===== config.mk =====
export PLATFORM = asap7
export DESIGN_NAME = adc_align_ctrl
export DESIGN_NICKNAME = d
export VERILOG_FILES = /design/src/rtl/adc_align_pkg.sv /design/src/rtl/adc_lane_slip.sv /design/src/rtl/adc_align_ctrl.sv
export SDC_FILE = /design/constraint.sdc
export NUM_CORES = 1
export LEC_CHECK = 0
export BUFFER_PORTS_ARGS = -buffer_cell BUFx2_ASAP7_75t_R
export CORE_MARGIN = 2.5
export CORE_UTILIZATION = 55
export CORNER = TC
export DETAILED_ROUTE_END_ITERATION = 7
export PLACE_DENSITY_LB_ADDON = 0.1
export SLEW_MARGIN = 20
export SYNTH_ARGS = -nofsm -noshare
export SYNTH_HDL_FRONTEND = slang
export SYNTH_SLANG_ARGS = --single-unit

===== constraint.sdc =====
# times in ps, capacitances in fF
create_clock -name CLK -period 420 [get_ports CLK]
set_input_delay 84 -clock CLK [delete_from_list [all_inputs] [get_ports CLK]]
set_output_delay 84 -clock CLK [all_outputs]
set_load 10 [all_outputs]

===== src/rtl/adc_align_pkg.sv =====
// rtl/adc_align_pkg.sv - shared state, pattern and sync-word constants for adc_align_ctrl
package adc_align_pkg;

    localparam logic [2:0] ST_IDLE   = 3'd0;
    localparam logic [2:0] ST_DESKEW = 3'd1;
    localparam logic [2:0] ST_SYNC   = 3'd2;
    localparam logic [2:0] ST_RUN    = 3'd3;
    localparam logic [2:0] ST_FAIL   = 3'd4;

    typedef enum logic [2:0] {
        S_IDLE   = ST_IDLE,
        S_DESKEW = ST_DESKEW,
        S_SYNC   = ST_SYNC,
        S_RUN    = ST_RUN,
        S_FAIL   = ST_FAIL
    } state_t;

    localparam logic [1:0] PAT_DESKEW = 2'b00;
    localparam logic [1:0] PAT_SYNC   = 2'b01;
    localparam logic [1:0] PAT_FRAME  = 2'b11;
    localparam logic [1:0] PAT_PULSE  = 2'b10;

    localparam logic [11:0] SYNC_WORD_DEF = 12'hFC0;

endpackage


===== src/rtl/adc_lane_slip.sv =====
// rtl/adc_lane_slip.sv - per-lane sync-word matcher issuing BITSLIP pulses until locked or failed
module adc_lane_slip
    import adc_align_pkg::*;
#(
    parameter int WBITS = 12,
    parameter logic [WBITS-1:0] SYNC_WORD = WBITS'(SYNC_WORD_DEF),
    parameter int SLIP_WAIT = 8,
    parameter int MATCH_COUNT = 4
) (
    input  logic             clk,
    input  logic             rst,
    input  logic             clear,
    input  logic             enable,
    input  logic             word_valid,
    input  logic [WBITS-1:0] word,
    output logic             bitslip,
    output logic             lock,
    output logic             fail
);

    localparam int SW = $clog2(WBITS) + 1;
    localparam int MW = $clog2(MATCH_COUNT + 1);
    localparam int WW = $clog2(SLIP_WAIT + 1);

    logic [SW-1:0] slip_cnt;
    logic [MW-1:0] match_cnt;
    logic [WW-1:0] wait_cnt;

    // A locked or failed lane is frozen until the next clear.
    always_ff @(posedge clk) begin
        if (rst || clear) begin
            slip_cnt  <= '0;
            match_cnt <= '0;
            wait_cnt  <= '0;
            bitslip   <= 1'b0;
            lock      <= 1'b0;
            fail      <= 1'b0;
        end else begin
            bitslip <= 1'b0;
            if (enable && word_valid && !lock && !fail) begin
                if (wait_cnt != '0) begin
                    wait_cnt <= wait_cnt - WW'(1);
                end else if (word == SYNC_WORD) begin
                    if (match_cnt == MW'(MATCH_COUNT - 1))
                        lock <= 1'b1;
                    if (match_cnt != MW'(MATCH_COUNT))
                        match_cnt <= match_cnt + MW'(1);
                end else begin
                    match_cnt <= '0;
                    bitslip   <= 1'b1;
                    slip_cnt  <= slip_cnt + SW'(1);
                    wait_cnt  <= WW'(SLIP_WAIT);
                    if (slip_cnt == SW'(WBITS - 1))
                        fail <= 1'b1;
                end
            end
        end
    end

endmodule


===== src/rtl/adc_align_ctrl.sv =====
// rtl/adc_align_ctrl.sv - ADC training sequencer (deskew, sync, run); ADC_ALIGN_AUTO_RETRY_EN enables auto-retry
module adc_align_ctrl
    import adc_align_pkg::*;
#(
    parameter int NLANES = 8,
    parameter int WBITS = 12,
    parameter logic [WBITS-1:0] SYNC_WORD = WBITS'(SYNC_WORD_DEF),
    parameter int DESKEW_CYCLES = 1024,
    parameter int SLIP_WAIT = 8,
    parameter int MATCH_COUNT = 4
) (
    input  logic                    CLK,
    input  logic                    RST,
    input  logic                    START,
    input  logic [1:0]              RUN_PATTERN,
    input  logic                    WORD_VALID,
    input  logic [NLANES*WBITS-1:0] WORD_DATA,
    output logic [1:0]              PATTERN,
    output logic [NLANES-1:0]       BITSLIP,
    output logic [NLANES-1:0]       LANE_LOCK,
    output logic                    BUSY,
    output logic                    ALIGNED,
    output logic                    ERROR
);

    localparam int DW = (DESKEW_CYCLES > 1) ? $clog2(DESKEW_CYCLES) : 1;

    state_t            state, next_state;
    logic [DW-1:0]     deskew_cnt;
    logic              deskew_done, lane_clear, lane_enable;
    logic [NLANES-1:0] lock_vec, fail_vec;
    logic [1:0]        pattern_d;
    logic              busy_d, aligned_d, error_d;
`ifdef ADC_ALIGN_AUTO_RETRY_EN
    logic [1:0]        retry_cnt;
    logic              retry_inc;
`endif

    assign deskew_done = (state == S_DESKEW) && (deskew_cnt == DW'(DESKEW_CYCLES - 1));
    assign lane_clear  = START || deskew_done;
    assign lane_enable = (state == S_SYNC);
    assign LANE_LOCK   = lock_vec;

    always_ff @(posedge CLK) begin
        if (RST || START || state != S_DESKEW)
            deskew_cnt <= '0;
        else
            deskew_cnt <= deskew_cnt + DW'(1);
    end

`ifdef ADC_ALIGN_AUTO_RETRY_EN
    // Counts consecutive failed attempts; a successful lock starts the count over.
    always_ff @(posedge CLK) begin
        if (RST || START || next_state == S_RUN)
            retry_cnt <= 2'd0;
        else if (retry_inc)
            retry_cnt <= retry_cnt + 2'd1;
    end
`endif

    always_ff @(posedge CLK) begin
        if (RST) begin
            state   <= S_IDLE;
            PATTERN <= PAT_DESKEW;
            BUSY    <= 1'b0;
            ALIGNED <= 1'b0;
            ERROR   <= 1'b0;
        end else begin
            state   <= next_state;
            PATTERN <= pattern_d;
            BUSY    <= busy_d;
            ALIGNED <= aligned_d;
            ERROR   <= error_d;
        end
    end

    // Outputs are decoded from the next state so they register alongside it.
    always_comb begin
        next_state = state;
        pattern_d  = PAT_DESKEW;
        busy_d     = 1'b0;
        aligned_d  = 1'b0;
        error_d    = 1'b0;
`ifdef ADC_ALIGN_AUTO_RETRY_EN
        retry_inc  = 1'b0;
`endif
        if (START) begin
            next_state = S_DESKEW;
        end else begin
            case (state)
                S_IDLE:   next_state = S_IDLE;
                S_DESKEW: if (deskew_done) next_state = S_SYNC;
                S_SYNC: begin
                    if (|fail_vec)
                        next_state = S_FAIL;
                    else if (&lock_vec)
                        next_state = S_RUN;
                end
                S_RUN:    next_state = S_RUN;
                S_FAIL: begin
`ifdef ADC_ALIGN_AUTO_RETRY_EN
                    if (retry_cnt != 2'd3) begin
                        next_state = S_DESKEW;
                        retry_inc  = 1'b1;
                    end
`endif
                end
                default:  next_state = S_IDLE;
            endcase
        end

        case (next_state)
            S_DESKEW: busy_d = 1'b1;
            S_SYNC: begin
                pattern_d = PAT_SYNC;
                busy_d    = 1'b1;
            end
            S_RUN: begin
                pattern_d = RUN_PATTERN;
                aligned_d = 1'b1;
            end
            S_FAIL: begin
                pattern_d = PAT_SYNC;
`ifdef ADC_ALIGN_AUTO_RETRY_EN
                error_d   = (retry_cnt == 2'd3);
`else
                error_d   = 1'b1;
`endif
            end
            default: pattern_d = PAT_DESKEW;
        endcase
    end

    for (genvar k = 0; k < NLANES; k++) begin : g_lane
        adc_lane_slip #(
            .WBITS       (WBITS),
            .SYNC_WORD   (SYNC_WORD),
            .SLIP_WAIT   (SLIP_WAIT),
            .MATCH_COUNT (MATCH_COUNT)
        ) u_lane (
            .clk        (CLK),
            .rst        (RST),
            .clear      (lane_clear),
            .enable     (lane_enable),
            .word_valid (WORD_VALID),
            .word       (WORD_DATA[k*WBITS +: WBITS]),
            .bitslip    (BITSLIP[k]),
            .lock       (lock_vec[k]),
            .fail       (fail_vec[k])
        );
    end

endmodule


After elaboration in Yosys (flattened, before gate mapping)
Cells that the tools add are included.
- input port bits: 102
- word-level logic and storage cells: 308
- register bits after elaboration: 138
- output and inout bits: 21
- equality and inequality tests: 58
- mux-type cells: 49
- reduce and logical (&&, ||, !) cells: 98
- add/subtract/negate cells: 25
- bitwise gates (word level): 24
- operator list (cell ; number):
    12-bit == test (second input constant) ; 8
    4-bit 2-to-1 mux ; 16
    4-bit AND reduction ; 16
    3-bit 2-to-1 mux ; 20
    3-bit AND reduction ; 16
    5-bit by 1-bit adder with 5-bit output (second input constant) ; 8
    5-bit by 4-bit == test with 1-bit output (second input constant) ; 8
    3-bit by 2-bit == test with 1-bit output (second input constant) ; 12
    4-bit nonzero test ; 8
    4-bit by 1-bit subtractor with 4-bit output (second input constant) ; 8
    3-bit by 1-bit adder with 3-bit output (second input constant) ; 8
    3-bit != test (second input constant) ; 8
    1-bit NOT ; 24
    3-bit OR reduction ; 8
    1-bit logical AND ; 18
    1-bit logical NOT ; 16
    2-bit by 1-bit != test with 1-bit output (second input constant) ; 8
    2-bit != test (second input constant) ; 8
    2-bit AND reduction ; 8
    3-bit case mux with 4 select lines ; 1
    1-bit 2-to-1 mux ; 11
    10-bit by 1-bit adder with 10-bit output (second input constant) ; 1
    10-bit == test (second input constant) ; 1
    8-bit AND reduction ; 1
    other kinds (7) ; 13

Logic depth before layout (Yosys ltp)
Gate-level depths: netlist of run 1.
- word-level depth: 8
- mapped depth: 7
- mapped depth without buffers: 5

Hierarchy
A second synthesis of run 1 with hierarchy kept.
- cell total of the unflattened synthesis: 773
- area total of the unflattened synthesis: 101.214 um^2
- by module, submodules not included (module ; area each (um^2) ; sequential area each (um^2) ; cells an instance ; instances):
    adc_lane_slip ; 11.197 ; 4.374 ; 86 ; 8
    adc_align_ctrl ; 11.635 ; 4.957 ; 85 ; 1

Least setup slack after synthesis of run 1
OpenSTA, ideal clock, no wires.
- kind: input-to-reg
- from: in WORD_VALID
- to: reg g_lane[0].u_lane.fail
- setup time: 17.4 ps
- data arrival time: 292.7 ps
- setup slack: 109.9 ps
- stages: 6
- buffers on the path: 1
- required time: 402.6 ps
- cell sequence: AND2x2 BUFx2 AND5x1 OA31x2 AND5x1 OA21x2
- word-level cells in the longest chain between the ends: 4
- RTL lines (what ; RTL line ; RTL):
    start, declared ; adc_align_ctrl.sv:16 ; input logic WORD_VALID,
    1-bit logical AND (3 in series) ; adc_lane_slip.sv:40 ; if (enable && word_valid && !lock && !fail) begin
    4-bit AND reduction (no source line) ; n/a ;
    end signal, assigned ; adc_lane_slip.sv:37 ; fail <= 1'b0;
    end signal, assigned ; adc_lane_slip.sv:54 ; fail <= 1'b1;
    end, declared ; adc_lane_slip.sv:18 ; output logic fail
Every way passes these cells.
A chain may end at the register's enable or synchronous reset.

Worst setup path after layout of run 1
- from: reg deskew_cnt[0]
- to: reg g_lane[3].u_lane.slip_cnt[4]
- word-level cells in the longest chain between the ends: 4
- RTL lines (what ; RTL line ; RTL):
    start, declared ; adc_align_ctrl.sv:29 ; logic [DW-1:0] deskew_cnt;
    start signal, assigned ; adc_align_ctrl.sv:48 ; deskew_cnt <= deskew_cnt + DW'(1);
    10-bit == test ; adc_align_ctrl.sv:39 ; assign deskew_done = (state == S_DESKEW) && (deskew_cnt == DW'(DESKEW_CYCLES - 1));
    1-bit logical AND ; adc_align_ctrl.sv:39 ;
    1-bit logical OR ; adc_align_ctrl.sv:40 ; assign lane_clear = START || deskew_done;
    1-bit logical OR ; adc_lane_slip.sv:31 ; if (rst || clear) begin
    end signal, assigned ; adc_lane_slip.sv:51 ; slip_cnt <= slip_cnt + SW'(1);
    end, declared ; adc_lane_slip.sv:25 ; logic [SW-1:0] slip_cnt;
Every way passes these cells.

==> results.json, run 1 <==
{
  "status": "finished, final reports clean",
  "worst_skew_pair.late_latency_ps": 83,
  "fin_setup_tns_ps": 0,
  "endpoint_kind": "flip-flop",
  "clk_pin_slew_ps": 15,
  "drt.antenna.violating_nets": 0,
  "worst_path_dominant_cell_family": "simple AND/OR/NAND/NOR gates",
  "cts_made_buffers": 17,
  "number_of_global_route_vias_before_repair": 7531,
  "crit_path_cell_trace": "OR5x1 > OR3x2 > OA21x2 > BUFx6f > AND5x1 > AO21x2",
  "cap_viol_max_count": 0,
  "synth_area_sq_um": 113,
  "grt_max_degree": 28,
  "final.fill_count": 1082,
  "core_area_sq_um": 200,
  "timing.critical_path.arrival_ps": 430,
  "worstMarginPinSlew_ps": 97.4,
  "fp-row-count": 52,
  "synthesis_to_finish_area_growth_pct": 13.9,
  "tritoncts_num_sinks": 137,
  "yosys-top-cells-area": "DFFHQNx1_ASAP7_75t_R (35%), INVx1_ASAP7_75t_R (7.5%), OA21x2_ASAP7_75t_R (6.9%)",
  "gr-usage-all-layers": 0.0713,
  "post_synth_num_cell_types": 35,
  "yosysSeqAreaShare": 0.354,
  "final-instance-count-excl-fill": 1183,
  "yosys_warnings": 1,
  "hpwl_mm": 1.73,
  "finalSetupViolCount": 0,
  "fin_util": 0.643,
  "final_period_minus_worst_setup_slack_ps": 354,
  "initial_core_util": 0.564,
  "hold_violations": 0,
  "via_count": 8288,
  "cts_resized": 0,
  "min_path_type": "in2reg",
  "worstPathMaxFanout": 27,
  "dieHeight_um": 19.3,
  "first_pass_iters": 4,
  "via_per_inst": 7.01,
  "synth_area_per_cell_sq_um": 0.118,
  "maxSlewViolCount": 0,
  "worst_setup_path_start_kind": "flip-flop",
  "place.gp.congestion": 0.554,
  "skew_ps": 5.27,
  "timing_worst_setup_path_type": "reg2reg",
  "critPathMaxStageDelay_ps": 69,
  "cts_hold_buffers": 0,
  "longest_clk_path_bufs": 2,
  "synth.net_count": 1061,
  "grt_setup_unrepaired": "false",
  "antennaDiodeCount": 0,
  "power_density_nw_per_um2": 6920,
  "critPathBufInv": 1,
  "synth_top_area_cell": "DFFHQNx1_ASAP7_75t_R",
  "io_buffer_count": 122,
  "dpl.cell_count": 1153,
  "drc": 0,
  "post-cts-setup-buffer-count": 0,
  "route.detailed.wl_per_inst_um": 1.89,
  "slew_headroom": 0.696,
  "tritoncts_clock_tree": "done",
  "overflow": 0,
  "reg2reg_setup_slack_ps": 66,
  "floorplan.io_pins": 123,
  "drt-total-wl_mm": 2.23,
  "cts.root.buffer_cell": "BUFx4_ASAP7_75t_R",
  "min_period_over_period": 0.842,
  "ir_worst_vdd_mv": 2.73,
  "drt_first_iter_violations": 190,
  "total_power_uw": 890,
  "synth.top_cell.area_share": 0.354,
  "design.die.area_sq_um": 374,
  "wire_length_of_the_first_global_routing_pass_mm": 3.53,
  "synth-seq-cells": 137,
  "synthesis.instances": 959,
  "critical_path_required_ps": 497,
  "die_width_um": 19.3,
  "drive_gt1_frac": 0.323,
  "leakagePower_nw": 122,
  "timing.critical_path.slowest_stage_cell": "OR5x1_ASAP7_75t_R",
  "ctsHtreeMaxLevel": 4,
  "fmax_mhz": 2830,
  "nets": 1170
}
## logic make-up after synthesis
family                 share of synthesized area
buffers and inverters                      0.106
AND/OR/NAND/NOR                            0.355
XOR/XNOR                                 0.00284
flip-flops                                 0.354
AO/OA/AOI/OAI                              0.183
## flip-flops by register name, summed over array words and instances, names as in the netlist
| signal | flops |
|---|---|
| g_lane.u_lane.slip_cnt | 40 |
| g_lane.u_lane.wait_cnt | 32 |
| g_lane.u_lane.match_cnt | 24 |
| deskew_cnt | 10 |
| g_lane.u_lane.bitslip | 8 |
| g_lane.u_lane.fail | 8 |
| g_lane.u_lane.lock | 8 |
| PATTERN | 2 |
| state | 2 |
| ALIGNED | 1 |
| BUSY | 1 |
| ERROR | 1 |
## where the power goes
| group | leakage (nW) | internal [mW] | switching (mW) |
|---|---|---|---|
| Combinational | 83.0 | 0.0205 | 0.0233 |
| Clock | 9.33 | 0.306 | 0.150 |
| Sequential | 30.0 | 0.389 | 0.000492 |
| Total | 122 | 0.715 | 0.174 |
## cell usage in the layout, fill, tap and decap left out, drive strengths merged
cell	netlist	final
OR2	18	18
OA211	21	21
XOR2	1	1
AND4	75	75
AND5	29	29
AO211	1	1
DFFHQN	137	137
NOR2	55	55
AND2	41	41
AO21	39	39
OR5	9	9
NOR3	8	8
NAND3	9	9
AO221	1	1
AND3	63	63
OR3	24	24
AOI221	1	1
OA31	12	12
AO22	1	1
AOI211	1	1
OA21	76	76
XNOR2	1	1
AO31	3	3
NAND2	32	32
INV	193	193
OAI21	3	3
AOI21	20	20
BUF	43	163
OR4	42	42
## final timing paths
check	cells after the start	to	from
max	6	g_lane[3].u_lane.slip_cnt[4]	deskew_cnt[0]
min	2	PATTERN[1]	RUN_PATTERN[1]
max reg2reg	6	g_lane[3].u_lane.slip_cnt[4]	deskew_cnt[0]
min reg2reg	1	g_lane[4].u_lane.lock	g_lane[4].u_lane.lock
## cells in the mapped netlist
cell type / count
BUFx6f_ASAP7_75t_R: 4
AO221x2_ASAP7_75t_R: 1
INVx1_ASAP7_75t_R: 193
BUFx2_ASAP7_75t_R: 29
DFFHQNx1_ASAP7_75t_R: 137
AOI211x1_ASAP7_75t_R: 1
AO21x1_ASAP7_75t_R: 33
OA21x2_ASAP7_75t_R: 76
OA211x2_ASAP7_75t_R: 21
OR2x2_ASAP7_75t_R: 17
OAI21x1_ASAP7_75t_R: 3
OR4x1_ASAP7_75t_R: 42
XOR2x2_ASAP7_75t_R: 1
OR3x1_ASAP7_75t_R: 23
AND3x1_ASAP7_75t_R: 63
OA31x2_ASAP7_75t_R: 12
AO21x2_ASAP7_75t_R: 6
AND2x2_ASAP7_75t_R: 41
AOI21x1_ASAP7_75t_R: 20
AND5x1_ASAP7_75t_R: 26
NOR3x1_ASAP7_75t_R: 8
AO22x1_ASAP7_75t_R: 1
NAND3x1_ASAP7_75t_R: 9
OR5x1_ASAP7_75t_R: 9
BUFx3_ASAP7_75t_R: 10
AND4x1_ASAP7_75t_R: 75
AO31x2_ASAP7_75t_R: 3
AOI221x1_ASAP7_75t_R: 1
XNOR2x2_ASAP7_75t_R: 1
OR2x4_ASAP7_75t_R: 1
AND5x2_ASAP7_75t_R: 3
NOR2x1_ASAP7_75t_R: 55
OR3x2_ASAP7_75t_R: 1
AO211x2_ASAP7_75t_R: 1
NAND2x1_ASAP7_75t_R: 32
## final cells by class
cell class	count	area (sq um)	area share
multi-input combinational	586	61.0	0.474
sequential	137	39.9	0.311
timing repair buffer	133	9.97	0.0775
inverter	193	8.44	0.0656
clock buffer	30	6.24	0.0485
tap	104	3.03	0.0236
## metal layers
metal	wire [um]	track usage	vias up
M1	-	-	3542
M2	921	0.160	4330
M3	992	0.132	338
M4	213	0.0311	78
M5	106	0.0264	0
M6	0	0	0
M7	0	0	-
## stage by stage
| stage | hold slack [ps] | instance area [sq um] | setup slack (ps) |
|---|---|---|---|
| 3_5_place_dp | 57.9 | 122 | 73.5 |
| 5_1_grt | 11.6 | 129 | 54.8 |
| 6_report | 16.5 | 129 | 66.5 |
| 4_1_cts | 14.5 | 129 | 67.0 |
| 2_1_floorplan | 53.6 | 113 | 110 |
| 3_3_place_gp | 57.2 | 122 | 75.4 |
Note: power is estimated with default switching activity, not from simulation.
==> inputs of run 2 (changes only) <==
Settings changed: ABC_AREA from default to 1.
Clock period 420 ps to 352 ps, I/O delays scaled along.
==> run 2 against run 1 <==
  * Wire length is 5.7% lower
  * Critical path type unchanged
  * Clock power is 13% higher
  * Critical path depth is 2 higher
  * Clock skew is 1.1 ps higher
  * Core utilization is 0.16 points lower
  * First-iteration DRC count is 36% lower
  * Maximum frequency is 8.4% higher
==> results.json, run 2 <==
{
  "final-instance-count-excl-fill": 1273,
  "detailedPlace.worstSlack_ps": 28.6,
  "design.die.area_sq_um": 393,
  "cap_viol_max_count": 0,
  "overflow": 0,
  "dieHeight_um": 19.8,
  "drive_gt1_frac": 0.304,
  "synthesis_to_finish_area_growth_pct": 14.1,
  "status": "finished, final reports clean",
  "dpl.cell_count": 1239,
  "timing.final.ws_setup_ps": 25.8,
  "sw_share": 0.225,
  "slew_headroom": 0.666,
  "yosysSeqAreaShare": 0.331,
  "timing.critical_path.arrival_ps": 395,
  "synth_area_sq_um": 121,
  "worst_setup_path_start_kind": "flip-flop",
  "layout.cells.most_common_list": "INVx1_ASAP7_75t_R (146), DFFHQNx1_ASAP7_75t_R (137), NOR2x1_ASAP7_75t_R (128)",
  "synth.net_count": 1126,
  "synthesis.instances": 1024,
  "critPathMaxStageDelay_ps": 64,
  "worst_setup_sp": "deskew_cnt[2]",
  "route.detailed.wl_per_inst_um": 1.65,
  "first_pass_iters": 3,
  "synthArstFlopShare": 0,
  "drt.antenna.violating_nets": 0,
  "yosys-top-cells-area": "DFFHQNx1_ASAP7_75t_R (33%), NOR2x1_ASAP7_75t_R (9.3%), AOI21x1_ASAP7_75t_R (8.3%)",
  "yosys_warnings": 1,
  "leakagePower_nw": 132,
  "tritoncts_num_sinks": 137,
  "netlist_top_cells_count": "INVx1_ASAP7_75t_R (146), DFFHQNx1_ASAP7_75t_R (137), NOR2x1_ASAP7_75t_R (128)",
  "skew_ps": 6.41,
  "via_count": 8024,
  "cts_hold_buffers": 1,
  "maxSlewViolCount": 0,
  "timing_worst_setup_path_type": "reg2reg",
  "longest_clk_path_bufs": 2,
  "power_frac_clock": 0.499,
  "area_of_the_multi_input_gates_sq_um": 71.1,
  "grt_setup_unrepaired": "false",
  "post-cts-setup-buffer-count": 0,
  "cts.root.buffer_cell": "BUFx4_ASAP7_75t_R",
  "synth.top_cell.area_share": 0.331,
  "ctsHtreeMaxLevel": 4,
  "switchingPower_uw": 232,
  "place.gp.congestion": 0.521,
  "synth-seq-cells": 137,
  "reg2reg_setup_slack_ps": 26,
  "synth_top_area_cell": "DFFHQNx1_ASAP7_75t_R",
  "tritoncts_clock_tree": "done",
  "initial_core_util": 0.562,
  "final_period_minus_worst_setup_slack_ps": 326,
  "p_int_uw": 801,
  "gr-usage-all-layers": 0.0648,
  "number_of_global_route_vias_before_repair": 7506,
  "min_period_over_period": 0.927,
  "worstPathMaxFanout": 46,
  "yosys.cell_count.top_type": "INVx1_ASAP7_75t_R",
  "hpwl_mm": 1.67,
  "fmax_mhz": 3070,
  "seqPwrFrac": 0.448,
  "synth_ff_type": "DFFHQNx1_ASAP7_75t_R",
  "final-seq-area_sq_um": 39.9,
  "post_synth_num_cell_types": 30,
  "layout.cells.most_common": "INVx1_ASAP7_75t_R",
  "via_per_inst": 6.30,
  "worstSetupEndpoint": "g_lane[6].u_lane.slip_cnt[0]",
  "grt_max_degree": 47,
  "fin_setup_tns_ps": 0,
  "crit_path_frequent_cell": "NOR2x1_ASAP7_75t_R",
  "crit_path_cell_trace": "NOR2x1 > NAND2x2 > NOR2x1 > NAND3x1 > AND2x4 > BUFx6f > OA21x2 > AND2x2",
  "min_path_type": "in2reg",
  "largest_register_ff_count": 40,
  "io_buffer_count": 122,
  "clk_pin_slew_ps": 18,
  "cts_resized": 0,
  "core_area_sq_um": 215,
  "reg.largest.list": "g_lane.u_lane.slip_cnt x40, g_lane.u_lane.wait_cnt x32, g_lane.u_lane.match_cnt x24",
  "fin_util": 0.641,
  "antennaDiodeCount": 0,
  "final.fill_count": 1184,
  "cts_made_buffers": 17,
  "drt_first_iter_violations": 122,
  "endpoint_kind": "flip-flop",
  "finalSetupViolCount": 0,
  "ir_worst_vdd_mv": 4.35,
  "registers.top_by_ff_count": "g_lane.u_lane.slip_cnt",
  "power_density_nw_per_um2": 7500,
  "worst_skew_pair.late_latency_ps": 84,
  "floorplan.io_pins": 123,
  "hold_violations": 0,
  "worstMarginPinSlew_ps": 107,
  "nets": 1254,
  "combPwrFrac": 0.053,
  "fp-row-count": 54,
  "drc": 0,
  "wire_length_of_the_first_global_routing_pass_mm": 3.41,
  "critical_path_required_ps": 421,
  "synth_area_per_cell_sq_um": 0.118,
  "drt-total-wl_mm": 2.11,
  "reg2reg_depth": 8,
  "crit-reg2reg-launch": "deskew_cnt[2]",
  "die_width_um": 19.8,
  "timing.critical_path.slowest_stage_cell": "DFFHQNx1_ASAP7_75t_R",
  "timing.rr.end": "g_lane[6].u_lane.slip_cnt[0]"
}
run 2: changes by cell type after synthesis, sizes merged, moves of 29 or more:
cell   before  now
NOR2       55  138
AOI21      20   86
OAI21       3   49
NAND2      32  103
AND4       75   33
XOR2        1   31
OR4        42    0
AND2       41   78
INV       193  156
AND5       29    0
OA21       76   30
run 2: per-layer routing:
metal  wire length, um  GRT usage
M2                 884      0.148
M3                 935      0.120
M4                 186     0.0279
M5                 100     0.0224
M6                   0          0
M7                   0          0
run 2: worst min path at each step:
| stage | cells after the start | start | end |
|---|---|---|---|
| after global placement | 1 | g_lane[7].u_lane.fail | g_lane[7].u_lane.fail |
| after detailed placement | 1 | g_lane[7].u_lane.fail | g_lane[7].u_lane.fail |
| final | 3 | RUN_PATTERN[0] | PATTERN[0] |
| after CTS | 2 | RUN_PATTERN[1] | PATTERN[1] |
| after global routing | 3 | RUN_PATTERN[0] | PATTERN[0] |
| after floorplan | 1 | g_lane[5].u_lane.slip_cnt[2] | g_lane[5].u_lane.slip_cnt[2] |
run 2: per-stage QoR:
stage | hold WS, ps | instance area [sq um] | power (mW)
floorplan | 54.5 | 121 | 0.508
global placement | 57.1 | 132 | 0.533
detailed placement | 57.4 | 132 | 0.533
CTS | 0.941 | 138 | 1.04
global route | 8.55 | 138 | 1.05
finish | 12.5 | 138 | 1.03
run 2: logic make-up after synthesis:
kind of cell              share of synthesized area
and+or+nand+nor                               0.359
AOI/OAI and AO/OA                             0.182
buffers and inverters                        0.0802
DFF                                           0.331
xor gates and xnor gates                     0.0479
run 2: critical path, delay by kind of cell, from the launching register on:
family / cells / cell delay, ps
AND/OR/NAND/NOR: 6 / 152
flip-flops: 1 / 64
buffers and inverters: 1 / 41
AO/OA/AOI/OAI: 1 / 35
run 2: final cells by class:
class / count / share of cell area
clock buffers: 22 / 0.0360
clock inverters: 10 / 0.00656
inverters: 156 / 0.0507
multi-input cells: 702 / 0.516
flip-flops and latches: 137 / 0.290
well taps: 108 / 0.0229
repair buffers: 138 / 0.0779
run 2: power by group through the flow:
| stage | Combinational [mW] | Clock (mW) | Sequential, mW |
|---|---|---|---|
| global placement | 0.0545 | 0 | 0.479 |
| detailed placement | 0.0547 | 0 | 0.479 |
| floorplan | 0.0298 | 0 | 0.478 |
| finish | 0.0549 | 0.515 | 0.463 |
| global route | 0.0577 | 0.535 | 0.462 |
| CTS | 0.0552 | 0.520 | 0.464 |
